[src/rtl/sm_display_pkg.sv]
// Shared definitions for the seven-segment scan controller: FSM states,
// segment bit positions and the hex-to-segment lookup table.
package sm_display_pkg;

  typedef enum logic {
    ST_BLANK = 1'b0,
    ST_ON    = 1'b1
  } state_e;

  localparam int SEG_A = 0;
  localparam int SEG_B = 1;
  localparam int SEG_C = 2;
  localparam int SEG_D = 3;
  localparam int SEG_E = 4;
  localparam int SEG_F = 5;
  localparam int SEG_G = 6;

  // Segment vector {g,f,e,d,c,b,a}, 1 = lit, indexed by the hex value.
  localparam logic [6:0] HEX_SEG_TABLE [0:15] = '{
    7'h3F, 7'h06, 7'h5B, 7'h4F, 7'h66, 7'h6D, 7'h7D, 7'h07,
    7'h7F, 7'h67, 7'h77, 7'h7C, 7'h39, 7'h5E, 7'h79, 7'h71
  };

  function automatic logic [6:0] hex_to_seg(input logic [3:0] nibble);
    return HEX_SEG_TABLE[nibble];
  endfunction

endpackage

[src/rtl/sm_hex_scan_ctrl_if.sv]
// CPU-side write channel of the scan controller: valid/ready handshake
// carrying the packed nibble word, digit enable mask and leading-zero flag.
interface sm_hex_scan_ctrl_if #(
  parameter int DIGITS = 8
);

  logic                  wr_valid;
  logic                  wr_ready;
  logic [4*DIGITS-1:0]   wr_data;
  logic [DIGITS-1:0]     wr_mask;
  logic                  wr_lz;

  modport master (
    output wr_valid,
    output wr_data,
    output wr_mask,
    output wr_lz,
    input  wr_ready
  );

  modport slave (
    input  wr_valid,
    input  wr_data,
    input  wr_mask,
    input  wr_lz,
    output wr_ready
  );

endinterface

[src/rtl/sm_hex_seg_decode.sv]
// Combinational hex nibble to seven-segment decoder ({g,f,e,d,c,b,a}, 1 = lit).
module sm_hex_seg_decode
  import sm_display_pkg::*;
(
  input  logic [3:0] nibble_i,
  output logic [6:0] seg_o
);

  assign seg_o = hex_to_seg(nibble_i);

endmodule

[src/rtl/sm_hex_scan_ctrl.sv]
// Time-multiplexed seven-segment scan controller with double-buffered display
// data committed at frame boundaries, inter-digit dead-time and zero blanking.
module sm_hex_scan_ctrl
  import sm_display_pkg::*;
#(
  parameter int DIGITS       = 8,
  parameter int ON_CYCLES    = 1000,
  parameter int BLANK_CYCLES = 16
) (
  input  logic              clk,
  input  logic              rst,
  sm_hex_scan_ctrl_if.slave wr,
  output logic [6:0]        seg_out,
  output logic [DIGITS-1:0] digit_sel,
  output logic              frame_start
);

  localparam int MAX_CYC = (ON_CYCLES > BLANK_CYCLES) ? ON_CYCLES : BLANK_CYCLES;
  localparam int CNT_W   = (MAX_CYC > 1) ? $clog2(MAX_CYC) : 1;
  localparam int IDX_W   = $clog2(DIGITS);

  localparam logic [CNT_W-1:0] ON_LAST    = CNT_W'(ON_CYCLES - 1);
  localparam logic [CNT_W-1:0] BLANK_LAST = CNT_W'(BLANK_CYCLES - 1);
  localparam logic [IDX_W-1:0] IDX_LAST   = IDX_W'(DIGITS - 1);

  if (DIGITS < 2 || DIGITS > 8) begin : g_bad_digits
    $error("sm_hex_scan_ctrl: DIGITS must be in 2..8");
  end
  if (ON_CYCLES < 1) begin : g_bad_on
    $error("sm_hex_scan_ctrl: ON_CYCLES must be >= 1");
  end
  if (BLANK_CYCLES < 1) begin : g_bad_blank
    $error("sm_hex_scan_ctrl: BLANK_CYCLES must be >= 1");
  end

  state_e              state_q, state_d;
  logic [CNT_W-1:0]    cnt_q, cnt_d;
  logic [IDX_W-1:0]    idx_q, idx_d;
  logic [4*DIGITS-1:0] act_data_q, act_data_d;
  logic [DIGITS-1:0]   act_mask_q, act_mask_d;
  logic                act_lz_q, act_lz_d;
  logic [4*DIGITS-1:0] sh_data_q, sh_data_d;
  logic [DIGITS-1:0]   sh_mask_q, sh_mask_d;
  logic                sh_lz_q, sh_lz_d;
  logic                pending_q, pending_d;
  logic [6:0]          seg_q, seg_d;
  logic [DIGITS-1:0]   sel_q, sel_d;
  logic                fs_q, fs_d;

  logic                accept;
  logic                commit_edge;
  logic [DIGITS-1:0]   zero_from;
  logic [DIGITS-1:0]   lit_vec;
  logic [3:0]          cur_nib;
  logic [6:0]          dec_seg;

  assign accept      = wr.wr_valid && !pending_q;
  assign commit_edge = (state_q == ST_BLANK) && (cnt_q == BLANK_LAST) && (idx_q == '0);

  // Sequencing, commit and write capture. Accept and commit are exclusive
  // because a write can only be accepted while nothing is pending.
  always_comb begin
    state_d    = state_q;
    cnt_d      = cnt_q;
    idx_d      = idx_q;
    act_data_d = act_data_q;
    act_mask_d = act_mask_q;
    act_lz_d   = act_lz_q;
    sh_data_d  = sh_data_q;
    sh_mask_d  = sh_mask_q;
    sh_lz_d    = sh_lz_q;
    pending_d  = pending_q;
    fs_d       = 1'b0;

    case (state_q)
      ST_BLANK: begin
        if (cnt_q == BLANK_LAST) begin
          state_d = ST_ON;
          cnt_d   = '0;
        end else begin
          cnt_d = cnt_q + CNT_W'(1);
        end
      end
      ST_ON: begin
        if (cnt_q == ON_LAST) begin
          state_d = ST_BLANK;
          cnt_d   = '0;
          idx_d   = (idx_q == IDX_LAST) ? '0 : idx_q + IDX_W'(1);
        end else begin
          cnt_d = cnt_q + CNT_W'(1);
        end
      end
      default: begin
        state_d = ST_BLANK;
        cnt_d   = '0;
      end
    endcase

    if (commit_edge) begin
      fs_d = 1'b1;
      if (pending_q) begin
        act_data_d = sh_data_q;
        act_mask_d = sh_mask_q;
        act_lz_d   = sh_lz_q;
        pending_d  = 1'b0;
      end
    end

    if (accept) begin
      sh_data_d = wr.wr_data;
      sh_mask_d = wr.wr_mask;
      sh_lz_d   = wr.wr_lz;
      pending_d = 1'b1;
    end
  end

  // A digit is suppressed when it and every digit to its left hold zero.
  always_comb begin
    zero_from = '0;
    lit_vec   = '0;
    for (int i = 0; i < DIGITS; i++) begin
      zero_from[i] = ((act_data_d >> (4 * i)) == '0);
      lit_vec[i]   = act_mask_d[i] && !(act_lz_d && (i > 0) && zero_from[i]);
    end
  end

  assign cur_nib = act_data_d[{idx_d, 2'b00} +: 4];

  sm_hex_seg_decode u_decode (
    .nibble_i (cur_nib),
    .seg_o    (dec_seg)
  );

  always_comb begin
    sel_d = '0;
    seg_d = '0;
    if (state_d == ST_ON && lit_vec[idx_d]) begin
      sel_d = {{(DIGITS-1){1'b0}}, 1'b1} << idx_d;
      seg_d = dec_seg;
    end
  end

  always_ff @(posedge clk) begin
    if (rst) begin
      state_q    <= ST_BLANK;
      cnt_q      <= '0;
      idx_q      <= '0;
      act_data_q <= '0;
      act_mask_q <= '0;
      act_lz_q   <= 1'b0;
      sh_data_q  <= '0;
      sh_mask_q  <= '0;
      sh_lz_q    <= 1'b0;
      pending_q  <= 1'b0;
      seg_q      <= '0;
      sel_q      <= '0;
      fs_q       <= 1'b0;
    end else begin
      state_q    <= state_d;
      cnt_q      <= cnt_d;
      idx_q      <= idx_d;
      act_data_q <= act_data_d;
      act_mask_q <= act_mask_d;
      act_lz_q   <= act_lz_d;
      sh_data_q  <= sh_data_d;
      sh_mask_q  <= sh_mask_d;
      sh_lz_q    <= sh_lz_d;
      pending_q  <= pending_d;
      seg_q      <= seg_d;
      sel_q      <= sel_d;
      fs_q       <= fs_d;
    end
  end

  assign wr.wr_ready = ~pending_q;
  assign seg_out     = seg_q;
  assign digit_sel   = sel_q;
  assign frame_start = fs_q;

endmodule
[src/flat_wrapper.sv]
// flat-port wrapper written by rule: the top's interface ports become plain ports
module sm_hex_scan_ctrl_flat import sm_display_pkg::*;
#(
  parameter int DIGITS       = 8,
  parameter int ON_CYCLES    = 1000,
  parameter int BLANK_CYCLES = 16
)
  (clk, rst, seg_out, digit_sel, frame_start, wr_wr_valid, wr_wr_data, wr_wr_mask, wr_wr_lz, wr_wr_ready);
  sm_hex_scan_ctrl_if #(.DIGITS(DIGITS)) wr_i ();
  input  logic clk;
  input  logic rst;
  output logic [6:0] seg_out;
  output logic [DIGITS-1:0] digit_sel;
  output logic frame_start;
  input wire logic [$bits(wr_i.wr_valid)-1:0] wr_wr_valid;
  input wire logic [$bits(wr_i.wr_data)-1:0] wr_wr_data;
  input wire logic [$bits(wr_i.wr_mask)-1:0] wr_wr_mask;
  input wire logic [$bits(wr_i.wr_lz)-1:0] wr_wr_lz;
  output wire logic [$bits(wr_i.wr_ready)-1:0] wr_wr_ready;
  assign wr_i.wr_valid = wr_wr_valid;
  assign wr_i.wr_data = wr_wr_data;
  assign wr_i.wr_mask = wr_wr_mask;
  assign wr_i.wr_lz = wr_wr_lz;
  assign wr_wr_ready = wr_i.wr_ready;
  sm_hex_scan_ctrl #(.DIGITS(DIGITS), .ON_CYCLES(ON_CYCLES), .BLANK_CYCLES(BLANK_CYCLES)) u_core (.clk(clk), .rst(rst), .wr(wr_i), .seg_out(seg_out), .digit_sel(digit_sel), .frame_start(frame_start));
endmodule
[config.mk]
export PLATFORM = asap7
export DESIGN_NAME = sm_hex_scan_ctrl_flat
export DESIGN_NICKNAME = d
export VERILOG_FILES = /design/src/rtl/sm_display_pkg.sv /design/src/rtl/sm_hex_scan_ctrl_if.sv /design/src/rtl/sm_hex_seg_decode.sv /design/src/rtl/sm_hex_scan_ctrl.sv /design/src/flat_wrapper.sv
export SDC_FILE = /design/constraint.sdc
export NUM_CORES = 1
export LEC_CHECK = 0
export BUFFER_PORTS_ARGS = -buffer_cell BUFx3_ASAP7_75t_R
export CAP_MARGIN = 20
export CORE_AREA = 1.2 1.2 13.6 13.8
export CORNER = TC
export CTS_CLUSTER_DIAMETER = 15
export DETAILED_ROUTE_END_ITERATION = 8
export DIE_AREA = 0 0 14.8 15
export PLACE_DENSITY_LB_ADDON = 0.2
export RECOVER_POWER = 100
export SYNTH_ARGS = -nofsm -noshare
export SYNTH_HDL_FRONTEND = slang
export SYNTH_SLANG_ARGS = --single-unit
[constraint.sdc]
# times in ps, capacitances in fF
create_clock -name clk -period 440 [get_ports clk]
set_clock_uncertainty 20 [all_clocks]
set_input_delay 22 -clock clk [delete_from_list [all_inputs] [get_ports clk]]
set_output_delay 22 -clock clk [all_outputs]
set_load 10 [all_outputs]
# Word level (Yosys, flattened, before mapping)
# Memories as Yosys holds them, arrays and structs flattened. A register that Yosys moved wholly into a read port is not among the register bits.
# Cells that the tools add are included.
[word_totals]
regBits = 106
mem_bits_ro = 112
in_bits = 44
out_inout_bits = 17
word_cells = 81
mem_count = 1
[mem_list]
columns = ["name", "depth", "width", "read_ports", "rd_clocked_by_memory_dff", "write_ports", "line_no", "text"]
rows = [
  ["(name not given)", 16, 7, 1, 1, 0, "sm_display_pkg.sv:25", "return HEX_SEG_TABLE[nibble];"],
]
[classes]
n_addsub = 2
magnitude_cmp = 1
eq_ne = 3
shift = 2
muxes = 20
n_bitwise = 4
reduce_logical = 36
[ops]
columns = ["op", "count"]
rows = [
  ["zero test 32 bit", 7],
  ["two-way mux 32 bit", 2],
  ["indexed part select 32 x 6 -> 4 bit", 1],
  ["two-way mux 10 bit", 2],
  ["one-hot mux 10 bit (2 select lines)", 1],
  ["logical AND 1 bit", 18],
  ["two-way mux 8 bit", 2],
  ["adder 10 x 1 -> 10 bit, second input constant", 1],
  ["equality test 10 bit, second input constant", 1],
  ["equality test 10 x 4 -> 1 bit, second input constant", 1],
  ["two-way mux 3 bit", 3],
  ["zero test 1 bit", 8],
  ["two-way mux 1 bit", 8],
  ["left shift 1 x 3 -> 8 bit, first input constant", 1],
  ["NOT 4 -> 5 bit", 1],
  ["< comparator 3 x 4 -> 1 bit, second input constant", 1],
  ["adder 3 x 1 -> 3 bit, second input constant", 1],
  ["binary-select mux 1 bit (select 3 bit)", 1],
  ["equality test 3 bit, second input constant", 1],
  ["zero test 3 bit", 1],
  ["NOT 1 bit", 3],
  ["one-hot mux 1 bit (2 select lines)", 1],
  ["nonzero test 2 bit", 1],
  ["OR reduction 2 bit", 1],
]

# Depth between registers and ports, before layout
# Gate-level depths: netlist of the first run.
[logic_depth]
word_depth = 13
ltp_mapped = 13
depth_no_buf = 9

# Modules after synthesis
# A second synthesis of the first run with hierarchy kept.
[hier_totals]
hier_cells = 607
area_unflattened_um2 = 79.928
[modules_own_cells]
columns = ["mod", "n_inst", "cells_each", "area_each_um2", "seq_area_each_um2"]
rows = [
  ["sm_hex_scan_ctrl", 1, 572, 76.501, 32.951],
  ["sm_hex_seg_decode", 1, 35, 3.426, 0.000],
]

# Worst setup path before layout of the first run
# No wires, ideal clock.
[synth_timing]
path_kind = "reg-to-reg"
startpoint = "register u_core.pending_q"
endpoint = "register u_core.sel_q[2] (netlist: u_core.digit_sel[2])"
setup_time_ps = 20.3
arrival_time_ps = 439.8
required_ps = 399.7
path_slack_ps = -40.1
path_stages_with_launch = 11
path_buffers = 1
synth_period_minus_slack_ps = 480.1
path_cell_list = "DFFHQNx1 -> INVx1 -> AND5x1 -> BUFx2 -> NAND2x1 -> AO21x1 -> OA211x2 -> OA221x2 -> AOI211x1 -> AND2x4 -> AND3x2"
[synth_via]
elab_chain_len = 11
word_cells_on_any_way = 39
classes_between = "8 x mux; 1 x bitwise; 30 x reduce/logical"
[synth_rtl]
columns = ["element", "line_no", "text"]
rows = [
  ["start: declaration", "sm_hex_scan_ctrl.sv:45", "logic pending_q, pending_d;"],
  ["start signal: assignment", "sm_hex_scan_ctrl.sv:168", "pending_q <= pending_d;"],
  ["two-way mux 32 bit", "sm_hex_scan_ctrl.sv:101", "if (pending_q) begin"],
  ["two-way mux 32 bit", "sm_hex_scan_ctrl.sv:99", "if (commit_edge) begin"],
  ["zero test 32 bit", "sm_hex_scan_ctrl.sv:122", "zero_from[i] = ((act_data_d >> (4 * i)) == '0);"],
  ["logical AND 1 bit", "sm_hex_scan_ctrl.sv:123", "lit_vec[i] = act_mask_d[i] && !(act_lz_d && (i > 0) && zero_from[i]);"],
  ["zero test 1 bit", "sm_hex_scan_ctrl.sv:123", ""],
  ["logical AND 1 bit", "sm_hex_scan_ctrl.sv:123", ""],
  ["binary-select mux 1 bit (select 3 bit) (*)", "sm_hex_scan_ctrl.sv:137", "if (state_d == ST_ON && lit_vec[idx_d]) begin"],
  ["two-way mux 1 bit (not written as such) (*)", "sm_hex_scan_ctrl.sv:137", ""],
  ["logical AND 1 bit (*)", "sm_hex_scan_ctrl.sv:137", ""],
  ["NOT 1 bit (no source line) (*)", "-", ""],
  ["OR reduction 2 bit (no source line) (*)", "-", ""],
  ["end signal: assignment", "sm_hex_scan_ctrl.sv:170", "sel_q <= sel_d;"],
  ["end: declaration", "sm_hex_scan_ctrl.sv:47", "logic [DIGITS-1:0] sel_q, sel_d;"],
]
# Mark *: on every way between the ends. The rest lies on a longest branch, timed or not. The select of a mux whose other input is x is not followed.
# A chain may end at the register's enable or synchronous reset.

# Worst setup path in the final report of the first run
[layout_timing]
startpoint = "register u_core.cnt_q[2]"
endpoint = "register u_core.seg_q[3] (netlist: u_core.seg_out[3])"
[layout_via]
elab_chain_len = 13
word_cells_on_any_way = 47
classes_between = "2 x eq/ne; 1 x shift; 10 x mux; 2 x bitwise; 32 x reduce/logical"
[layout_rtl]
columns = ["element", "line_no", "text"]
rows = [
  ["start: declaration", "sm_hex_scan_ctrl.sv:37", "logic [CNT_W-1:0] cnt_q, cnt_d;"],
  ["start signal: assignment", "sm_hex_scan_ctrl.sv:160", "cnt_q <= cnt_d;"],
  ["equality test 10 x 4 -> 1 bit", "sm_hex_scan_ctrl.sv:58, sm_hex_scan_ctrl.sv:77", ""],
  ["logical AND 1 bit (2 in series)", "sm_hex_scan_ctrl.sv:58", "assign commit_edge = (state_q == ST_BLANK) && (cnt_q == BLANK_LAST) && (idx_q == '0);"],
  ["two-way mux 32 bit", "sm_hex_scan_ctrl.sv:99", ""],
  ["zero test 32 bit", "sm_hex_scan_ctrl.sv:122", ""],
  ["logical AND 1 bit", "sm_hex_scan_ctrl.sv:123", ""],
  ["zero test 1 bit", "sm_hex_scan_ctrl.sv:123", ""],
  ["logical AND 1 bit", "sm_hex_scan_ctrl.sv:123", ""],
  ["binary-select mux 1 bit (select 3 bit)", "sm_hex_scan_ctrl.sv:137", ""],
  ["two-way mux 1 bit (not written as such)", "sm_hex_scan_ctrl.sv:137", ""],
  ["logical AND 1 bit", "sm_hex_scan_ctrl.sv:137", ""],
  ["NOT 1 bit (no source line)", "-", ""],
  ["OR reduction 2 bit (no source line)", "-", ""],
  ["end: declaration", "sm_hex_scan_ctrl.sv:46", "logic [6:0] seg_q, seg_d;"],
]
# Several ways; a longest one is shown, not always the timed one. The select of a mux whose other input is x is not followed.

==> flow_summary.json, run 1 <==
{
  "outcome": "complete, but fails checks",
  "violations": "setup timing",
  "min_period_ps": 451.7,
  "clockRootBuffer": "BUFx4",
  "max_freq_ghz": 2.214,
  "cp-start-kind": "flop",
  "cts_buffer_depth": 2,
  "nets": 940,
  "p_leak_nw": 121.6,
  "pin_count": 61,
  "finalHoldViolCount": 0,
  "syn_area_um2": 81.11,
  "rrSetupSlack_ps": -12,
  "synth_warnings": 1,
  "htree_num_levels": 4,
  "synthDistinctLibCells": 39,
  "first_pass_iters": 4,
  "gp_congestion": 0.6190,
  "drc": 0,
  "r2r_start": "u_core.cnt_q[2]",
  "setup_viol": 6,
  "drive_gt1_frac": 0.5743,
  "syn_to_final_growth_pct": 39.04,
  "grt_max_degree": 51,
  "first_global_vias": 6703,
  "cts_tree": "done",
  "wl_per_cell_um": 2.068,
  "hold_start": "wr_wr_mask[3]",
  "placed_area_um2": 93.94,
  "ant_nets": 0,
  "die-area_um2": 222.0,
  "fillCellCount": 643,
  "grt_overflow_total": 0,
  "clkLatencyLatePin_ps": 84,
  "path_class": "flop to flop",
  "path_max_fanout": 18,
  "required_ps": 488,
  "cts_buffers": 17,
  "cts_sinks": 113,
  "hold_path.class": "input pin to flop",
  "die_y_um": 15,
  "syn-num-nets": 636,
  "place_ws_ps": -15.64,
  "postSynthCellCount": 592,
  "setup_slack_ps": -11.74,
  "drv_cap": 0,
  "dpl.hpwl_um": 1322,
  "synthTopCellsByArea": "DFFHQNx1 (41%), OA211x2 (9.2%), NAND2x1 (8.0%)",
  "clk_pin_slew_ps": 14,
  "power_density_nw_per_um2": 6785,
  "end_kind": "flop",
  "arrival_ps": 500,
  "slew_headroom": 0.3983,
  "via_count": 7077,
  "postSynthAreaPerCell_um2": 0.1370,
  "r2r.worst_path.cells": 10,
  "ys_seq_area_frac": 0.4063,
  "synth_top_area_frac": 0.4063,
  "synth_top_cell_by_area": "DFFHQNx1",
  "rsz0062_at_grt": "true",
  "peakVddDrop_uv": 2442,
  "min_to": "u_core.sh_mask_q[3]",
  "initial_core_util": 0.5304,
  "row_count": 46,
  "finalCritPeriodShare": 1.027,
  "die_w_um": 14.80,
  "r2r_end": "u_core.seg_out[3]",
  "drv_slew": 0,
  "grtUsageTotal": 0.1147,
  "synth.most_common_cell": "DFFHQNx1",
  "synth-main-ff-cell": "DFFHQNx1",
  "hold_depth": 5,
  "routed_wirelength_um": 2070,
  "drt-initial-drc-count": 123,
  "m2_length_um": 744,
  "synthArstFlopShare": 0,
  "wl_m4_um": 193,
  "via_per_inst": 7.070,
  "tightestPinTransition_ps": 192.5,
  "synth_commonest_cells": "DFFHQNx1 (113), NAND2x1 (74), OA211x2 (64), INVx1 (42), AND3x1 (36)",
  "numPortBuffers": 60,
  "grt_pass1_wl_um": 3256,
  "fin_area_um2": 112.8,
  "antennaDiodeCount": 0,
  "fp.coreArea_um2": 152.9,
  "synth-seq-cells": 113,
  "route.m3.wl_um": 1068
}
==> layer usage <==
| layer | track usage | part of all wire |
|---|---|---|
| M7 | 0 | 0 |
| M6 | 0 | 0 |
| M5 | 0.03276 | 0.030 |
| M4 | 0.03089 | 0.093 |
| M3 | 0.2403 | 0.52 |
| M2 | 0.2514 | 0.36 |
==> how the worst max path moves through the flow <==
stage                                     end  cells past startpoint             from
after floorplan           u_core.digit_sel[2]                     11  u_core.cnt_q[0]
after global placement      u_core.seg_out[3]                     10  u_core.cnt_q[2]
after detailed placement    u_core.seg_out[3]                     10  u_core.cnt_q[2]
after CTS                   u_core.seg_out[3]                     10  u_core.cnt_q[3]
after global routing        u_core.seg_out[0]                     12  u_core.cnt_q[2]
final                       u_core.seg_out[3]                     10  u_core.cnt_q[2]
==> layout make-up <==
cell class	instances	area (um2)	area share
Multi-Input combinational cell	392	43.13	0.3824
Sequential cell	113	32.97	0.2923
Timing Repair Buffer	330	26.93	0.2388
Clock buffer	25	4.666	0.04137
Tap cell	92	2.683	0.02379
Inverter	42	1.866	0.01655
Clock inverter	7	0.5395	0.004783
==> repair_timing <==
| item | CTS | global route |
|---|---|---|
| pin swaps | 8 | 7 |
| endpoints found under the setup margin | 11 | 11 |
| cloned | 1 | 1 |
| setup buffers | 1 | 7 |
| hold buffers | 166 | 2 |
| endpoints found under the hold margin | 71 | 2 |
| gates resized for setup | 7 | 5 |
==> logic make-up after synthesis <==
logic type | count (synthesis) | synth area share
AOI/OAI and AO/OA | 166 | 0.2547
xor gates and xnor gates | 7 | 0.01402
adders and majority gates | 1 | 0.001618
buffers and inverters | 89 | 0.07334
DFF | 113 | 0.4063
and+or+nand+nor | 216 | 0.2500
==> critical path, cell delays in order, from the launching register on <==
cell and delay [ps]:
DFFHQNx1 57, OR4x1 46, OR5x1 43, BUFx6f 25, OA21x2 30, AO32x1 34, OA21x2 25, OR4x2 57
XNOR2x2 36, OR2x2 20, AND4x2 33
==> state kept, by name (all words and copies together) (netlist names) <==
signal              cells
u_core.act_data_q      32
u_core.sh_data_q       32
u_core.cnt_q           10
u_core.act_mask_q       8
u_core.digit_sel        8
u_core.sh_mask_q        8
u_core.seg_out          7
u_core.idx_q            3
u_core.act_lz_q         1
u_core.frame_start      1
u_core.pending_q        1
u_core.sh_lz_q          1
u_core.state_q          1
==> stage by stage <==
stage	power [W]	hold WS [ps]	utilization	instances	TNS (ps)
3_3_place_gp	0.0003865	32.38	0.6143	791	-44.52
2_1_floorplan	0.0003714	15.34	-	592	-194.1
5_1_grt	0.0007780	1.352	0.7375	1001	-123.1
6_report	0.0007652	3.296	0.7375	1001	-38.03
4_1_cts	0.0007611	-0.5474	0.7315	991	-21.31
3_5_place_dp	0.0003872	32.60	0.6143	791	-113.6
==> placed cells by master, fill, tap and decap left out, types with 2 or more instances in the layout <==
| master | n |
|---|---|
| AND2x2 | 22 |
| OA33x2 | 2 |
| AND5x1 | 3 |
| XNOR2x2 | 5 |
| BUFx4f | 2 |
| XNOR2x1 | 2 |
| AND3x1 | 36 |
| AND4x1 | 15 |
| OAI21x1 | 9 |
| OA21x2 | 31 |
| NOR3x1 | 7 |
| INVx1 | 40 |
| DFFHQNx1 | 112 |
| NOR2x1 | 12 |
| OA211x2 | 64 |
| BUFx2 | 192 |
| AO32x1 | 12 |
| BUFx6f | 14 |
| AND3x2 | 4 |
| NAND2x1 | 73 |
| INVx3 | 6 |
| BUFx3 | 127 |
| AO21x1 | 12 |
| OR5x1 | 3 |
| AND2x4 | 4 |
| BUFx10 | 18 |
| OR4x1 | 8 |
| OR2x2 | 11 |
| OR3x1 | 10 |
| AND4x2 | 3 |
| INVx2 | 2 |
| AOI211x1 | 30 |
==> report_power, final <==
part           switching, W  internal (W)  total [W]
logic             0.0000328     0.0000483  0.0000812
registers         0.0000106      0.000318   0.000328
clock network      0.000135      0.000221   0.000356
(Power assumes the default switching activity.)
==> run 2: changes to the inputs <==
--- a/config.mk
+++ b/config.mk
@@ -14,6 +14,7 @@
 export DIE_AREA = 0 0 14.8 15
 export PLACE_DENSITY_LB_ADDON = 0.2
 export RECOVER_POWER = 100
+export SKIP_LAST_GASP = 1
 export SYNTH_ARGS = -nofsm -noshare
 export SYNTH_HDL_FRONTEND = slang
 export SYNTH_SLANG_ARGS = --single-unit
==> flow_summary.json, run 2 (same netlist as run 1, synthesis figures left out) <==
{
  "outcome": "complete, but fails checks",
  "violations": "setup timing",
  "cts_buffer_depth": 2,
  "fp.coreArea_um2": 152.9,
  "drv_slew": 0,
  "numPortBuffers": 60,
  "power_density_nw_per_um2": 6783,
  "end_kind": "flop",
  "finalCritPeriodShare": 1.025,
  "routed_wirelength_um": 2069,
  "first_global_vias": 6703,
  "min_period_ps": 451.2,
  "wl_per_cell_um": 2.067,
  "cts_sinks": 113,
  "tightestPinTransition_ps": 191.1,
  "required_ps": 489,
  "rsz0062_at_grt": "true",
  "grt_overflow_total": 0,
  "grt_pass1_wl_um": 3256,
  "cts_buffers": 17,
  "via_per_inst": 7.092,
  "nets": 940,
  "clockRootBuffer": "BUFx4",
  "drc": 0,
  "dpl.hpwl_um": 1322,
  "clk_pin_slew_ps": 14,
  "drv_cap": 0,
  "antennaDiodeCount": 0,
  "setup_slack_ps": -11.15,
  "rrSetupSlack_ps": -11,
  "die_y_um": 15,
  "final_cell_mix": "BUFx2 (192), BUFx3 (127), DFFHQNx1 (112), NAND2x1 (73), OA211x2 (64)",
  "row_count": 46,
  "hold_path.class": "input pin to flop",
  "slew_headroom": 0.4027,
  "setup_viol": 8,
  "setup-tns-final_ps": -36.69,
  "pin_count": 61,
  "grt_max_degree": 51,
  "path_max_fanout": 18,
  "via_count": 7099,
  "first_pass_iters": 4,
  "die_w_um": 14.80,
  "gp_congestion": 0.6190,
  "ant_nets": 0,
  "largestRegisters": "u_core.act_data_q (32), u_core.sh_data_q (32), u_core.cnt_q (10)",
  "cp-start-kind": "flop",
  "drive_gt1_frac": 0.5743,
  "cts_tree": "done",
  "htree_num_levels": 4,
  "max_freq_ghz": 2.217,
  "path_class": "flop to flop",
  "grtUsageTotal": 0.1147,
  "finalHoldViolCount": 0,
  "arrival_ps": 500,
  "fillCellCount": 643,
  "syn_to_final_growth_pct": 39.04,
  "drt-initial-drc-count": 121,
  "p_leak_nw": 121.6,
  "final_common_cell": "BUFx2",
  "peakVddDrop_uv": 2438,
  "die-area_um2": 222.0,
  "initial_core_util": 0.5304,
  "power.total_w": 0.0007649,
  "clkLatencyLatePin_ps": 84
}
-- run 2: power by group --
| part | switching, W | total (W) | internal [W] |
|---|---|---|---|
| clock network | 0.000134 | 0.000356 | 0.000221 |
| registers | 0.0000106 | 0.000328 | 0.000318 |
| logic | 0.0000329 | 0.0000813 | 0.0000483 |
| total | 0.000178 | 0.000765 | 0.000587 |
-- run 2: through the flow --
| step | hold slack (ps) | instances | utilization | worst slack (ps) | area (um2) |
|---|---|---|---|---|---|
| 6_report | 3.252 | 1001 | 0.7375 | -11.15 | 112.8 |
| 5_1_grt | 1.352 | 1001 | 0.7375 | -17.36 | 112.8 |
| 4_1_cts | -0.5474 | 991 | 0.7315 | -9.420 | 111.9 |
| 3_5_place_dp | 32.60 | 791 | 0.6143 | -15.64 | 93.94 |
| 3_3_place_gp | 32.38 | 791 | 0.6143 | -9.860 | 93.94 |
| 2_1_floorplan | 15.34 | 592 | - | -26.58 | 81.23 |
-- run 2: what timing repair did --
action | 4_1_cts | 5_1_grt
pin swaps | 8 | 7
setup buffers | 1 | 7
resized for setup | 7 | 5
hold buffers | 166 | 2
cloned | 1 | 1
endpoints found under the setup margin | 11 | 11
endpoints found under the hold margin | 71 | 2
-- run 2: final cells by class --
class,count,area [um2],area share
inverter,42,1.866,0.01655
sequential,113,32.97,0.2923
clock inverter,7,0.5395,0.004783
clock buffer,25,4.666,0.04137
multi-input combinational,392,43.13,0.3824
timing repair buffer,330,26.93,0.2388
tap,92,2.683,0.02379
-- run 2: layer usage --
layer,vias up,global-route usage,routed length (um)
M1,2734,-,-
M2,3861,0.2514,736
M3,444,0.2403,1068
M4,60,0.03089,204
M5,0,0.03276,59
M6,0,0,0
M7,-,0,0
-- run 2: path summary, 6_finish.rpt --
| kind | start | to | cells after the start |
|---|---|---|---|
| max | u_core.cnt_q[2] | u_core.seg_out[3] | 11 |
| max reg2reg | u_core.cnt_q[2] | u_core.seg_out[3] | 11 |
| min reg2reg | u_core.act_data_q[3] | u_core.act_data_q[3] | 1 |
| min | wr_wr_mask[3] | u_core.sh_mask_q[3] | 5 |
-- run 2: critical path, stage by stage, from the launching register on --
cell	delay (ps)
DFFHQNx1	57
OR4x1	46
OR5x1	43
BUFx6f	26
OA21x2	30
AO32x1	33
OA21x2	25
OR4x1	53
BUFx6f	29
NAND2x1	13
OR3x1	18
AND4x2	34
==> run 3: changes to the inputs <==
--- a/config.mk
+++ b/config.mk
@@ -12,6 +12,7 @@
 export CTS_CLUSTER_DIAMETER = 15
 export DETAILED_ROUTE_END_ITERATION = 8
 export DIE_AREA = 0 0 14.8 15
+export HOLD_SLACK_MARGIN = 12.0
 export PLACE_DENSITY_LB_ADDON = 0.2
 export RECOVER_POWER = 100
 export SKIP_LAST_GASP = 1
==> flow_summary.json, run 3 (same netlist as run 1, synthesis figures left out) <==
{
  "outcome": "complete, but fails checks",
  "violations": "setup timing",
  "final_cell_mix": "BUFx2 (194), BUFx3 (127), DFFHQNx1 (112), NAND2x1 (74), OA211x2 (64)",
  "routed_wirelength_um": 2062,
  "finalCritPeriodShare": 1.031,
  "die_y_um": 15,
  "p_leak_nw": 121.5,
  "drc": 0,
  "power_density_nw_per_um2": 6784,
  "cp-startpoint": "u_core.cnt_q[0]",
  "r2r_start": "u_core.cnt_q[0]",
  "via_per_inst": 7.030,
  "pin_count": 61,
  "syn_to_final_growth_pct": 38.97,
  "end_kind": "flop",
  "drv_cap": 0,
  "gp_congestion": 0.6190,
  "htree_num_levels": 4,
  "ant_nets": 0,
  "placed_area_um2": 93.94,
  "finalHoldViolCount": 0,
  "die_w_um": 14.80,
  "numPortBuffers": 60,
  "hold_path.class": "input pin to flop",
  "peakVddDrop_uv": 2429,
  "setup-tns-final_ps": -75.05,
  "row_count": 46,
  "required_ps": 489,
  "rsz0062_at_grt": "true",
  "multiInputGateArea_um2": 42.94,
  "via_count": 7051,
  "tightestPinTransition_ps": 196.8,
  "grt_max_degree": 51,
  "drv_slew": 0,
  "drive_gt1_frac": 0.5719,
  "rrSetupSlack_ps": -14,
  "grt_overflow_total": 0,
  "first_global_vias": 6666,
  "clk_pin_slew_ps": 15,
  "grtUsageTotal": 0.1140,
  "arrival_ps": 502,
  "max_freq_ghz": 2.204,
  "cp-start-kind": "flop",
  "clockRootBuffer": "BUFx4",
  "first_pass_iters": 4,
  "grt_pass1_wl_um": 3242,
  "clkLatencyLatePin_ps": 85,
  "cts_sinks": 113,
  "slew_headroom": 0.3849,
  "cts_buffer_depth": 2,
  "wl_per_cell_um": 2.056,
  "crit_end": "u_core.seg_out[3]",
  "path_class": "flop to flop",
  "fin_area_um2": 112.7,
  "r2r_end": "u_core.seg_out[3]",
  "r2r.worst_path.cells": 10,
  "final_common_cell": "BUFx2",
  "dpl.hpwl_um": 1322,
  "cts_tree": "done",
  "largestRegisters": "u_core.act_data_q (32), u_core.sh_data_q (32), u_core.cnt_q (10)",
  "min_period_ps": 453.7,
  "path_max_fanout": 18,
  "fp.coreArea_um2": 152.9,
  "cts_buffers": 17,
  "setup_slack_ps": -13.69,
  "antennaDiodeCount": 0,
  "nets": 942,
  "regArea_um2": 32.97,
  "setup_viol": 11,
  "fillCellCount": 635,
  "drt-initial-drc-count": 123,
  "die-area_um2": 222.0,
  "initial_core_util": 0.5304
}
run 3: repair_timing:
item                                   CTS  global route
setup buffers                            1             6
setup endpoints to repair               11            11
endpoints found under the hold margin   73             4
gates cloned                             1             2
gates resized for setup                  7             3
pin swaps                                8            15
hold buffers                           166             4
run 3: how the worst min path moves through the flow:
stage | startpoint | end | slack (ps) | cells after the start
floorplan | wr_wr_valid | u_core.pending_q | 15 | 1
global placement | wr_wr_valid | u_core.pending_q | 32 | 2
detailed placement | wr_wr_valid | u_core.pending_q | 33 | 2
CTS | wr_wr_mask[1] | u_core.sh_mask_q[1] | -0.6 | 5
global route | wr_wr_data[12] | u_core.sh_data_q[12] | 14 | 6
finish | wr_wr_mask[6] | u_core.sh_mask_q[6] | 16 | 6
run 3: area by class of cell:
type | instances | share of cell area
Clock inverter | 7 | 0.004786
Sequential cell | 113 | 0.2925
Timing Repair Buffer | 332 | 0.2402
Inverter | 42 | 0.01643
Tap cell | 92 | 0.02380
Multi-Input combinational cell | 392 | 0.3809
Clock buffer | 25 | 0.04139
run 3: metal layers:
layer	up-vias	wire length (um)	global-route usage
M2	3818	751	0.2511
M5	0	56	0.03220
M3	436	1059	0.2367
M6	0	0	0
M1	2739	-	-
M4	58	194	0.03234
M7	-	0	0
run 3: worst max-delay path: stages (launching register included):
cell	delay, ps
DFFHQNx1	57
OR4x1	46
OR5x1	43
BUFx6f	26
OA21x2	31
AO32x1	34
OA21x2	25
OR4x2	57
XNOR2x2	36
OR2x2	21
AND4x2	33
run 3: through the flow:
step | hold slack (ps) | cells | utilization | setup WS (ps) | power [W]
finish | 16.33 | 1003 | 0.7371 | -13.69 | 0.0007646
global route | 13.70 | 1003 | 0.7371 | -18.03 | 0.0007780
CTS | -0.6107 | 991 | 0.7315 | -9.420 | 0.0007611
detailed placement | 32.60 | 791 | 0.6143 | -15.64 | 0.0003872
global placement | 32.38 | 791 | 0.6143 | -9.860 | 0.0003865
floorplan | 15.34 | 592 | - | -26.58 | 0.0003714
run 3: power breakdown:
| group | internal [W] | total [W] | switching [W] |
|---|---|---|---|
| registers | 0.000318 | 0.000328 | 0.0000105 |
| clock network | 0.000221 | 0.000356 | 0.000134 |
| logic | 0.0000485 | 0.0000810 | 0.0000325 |
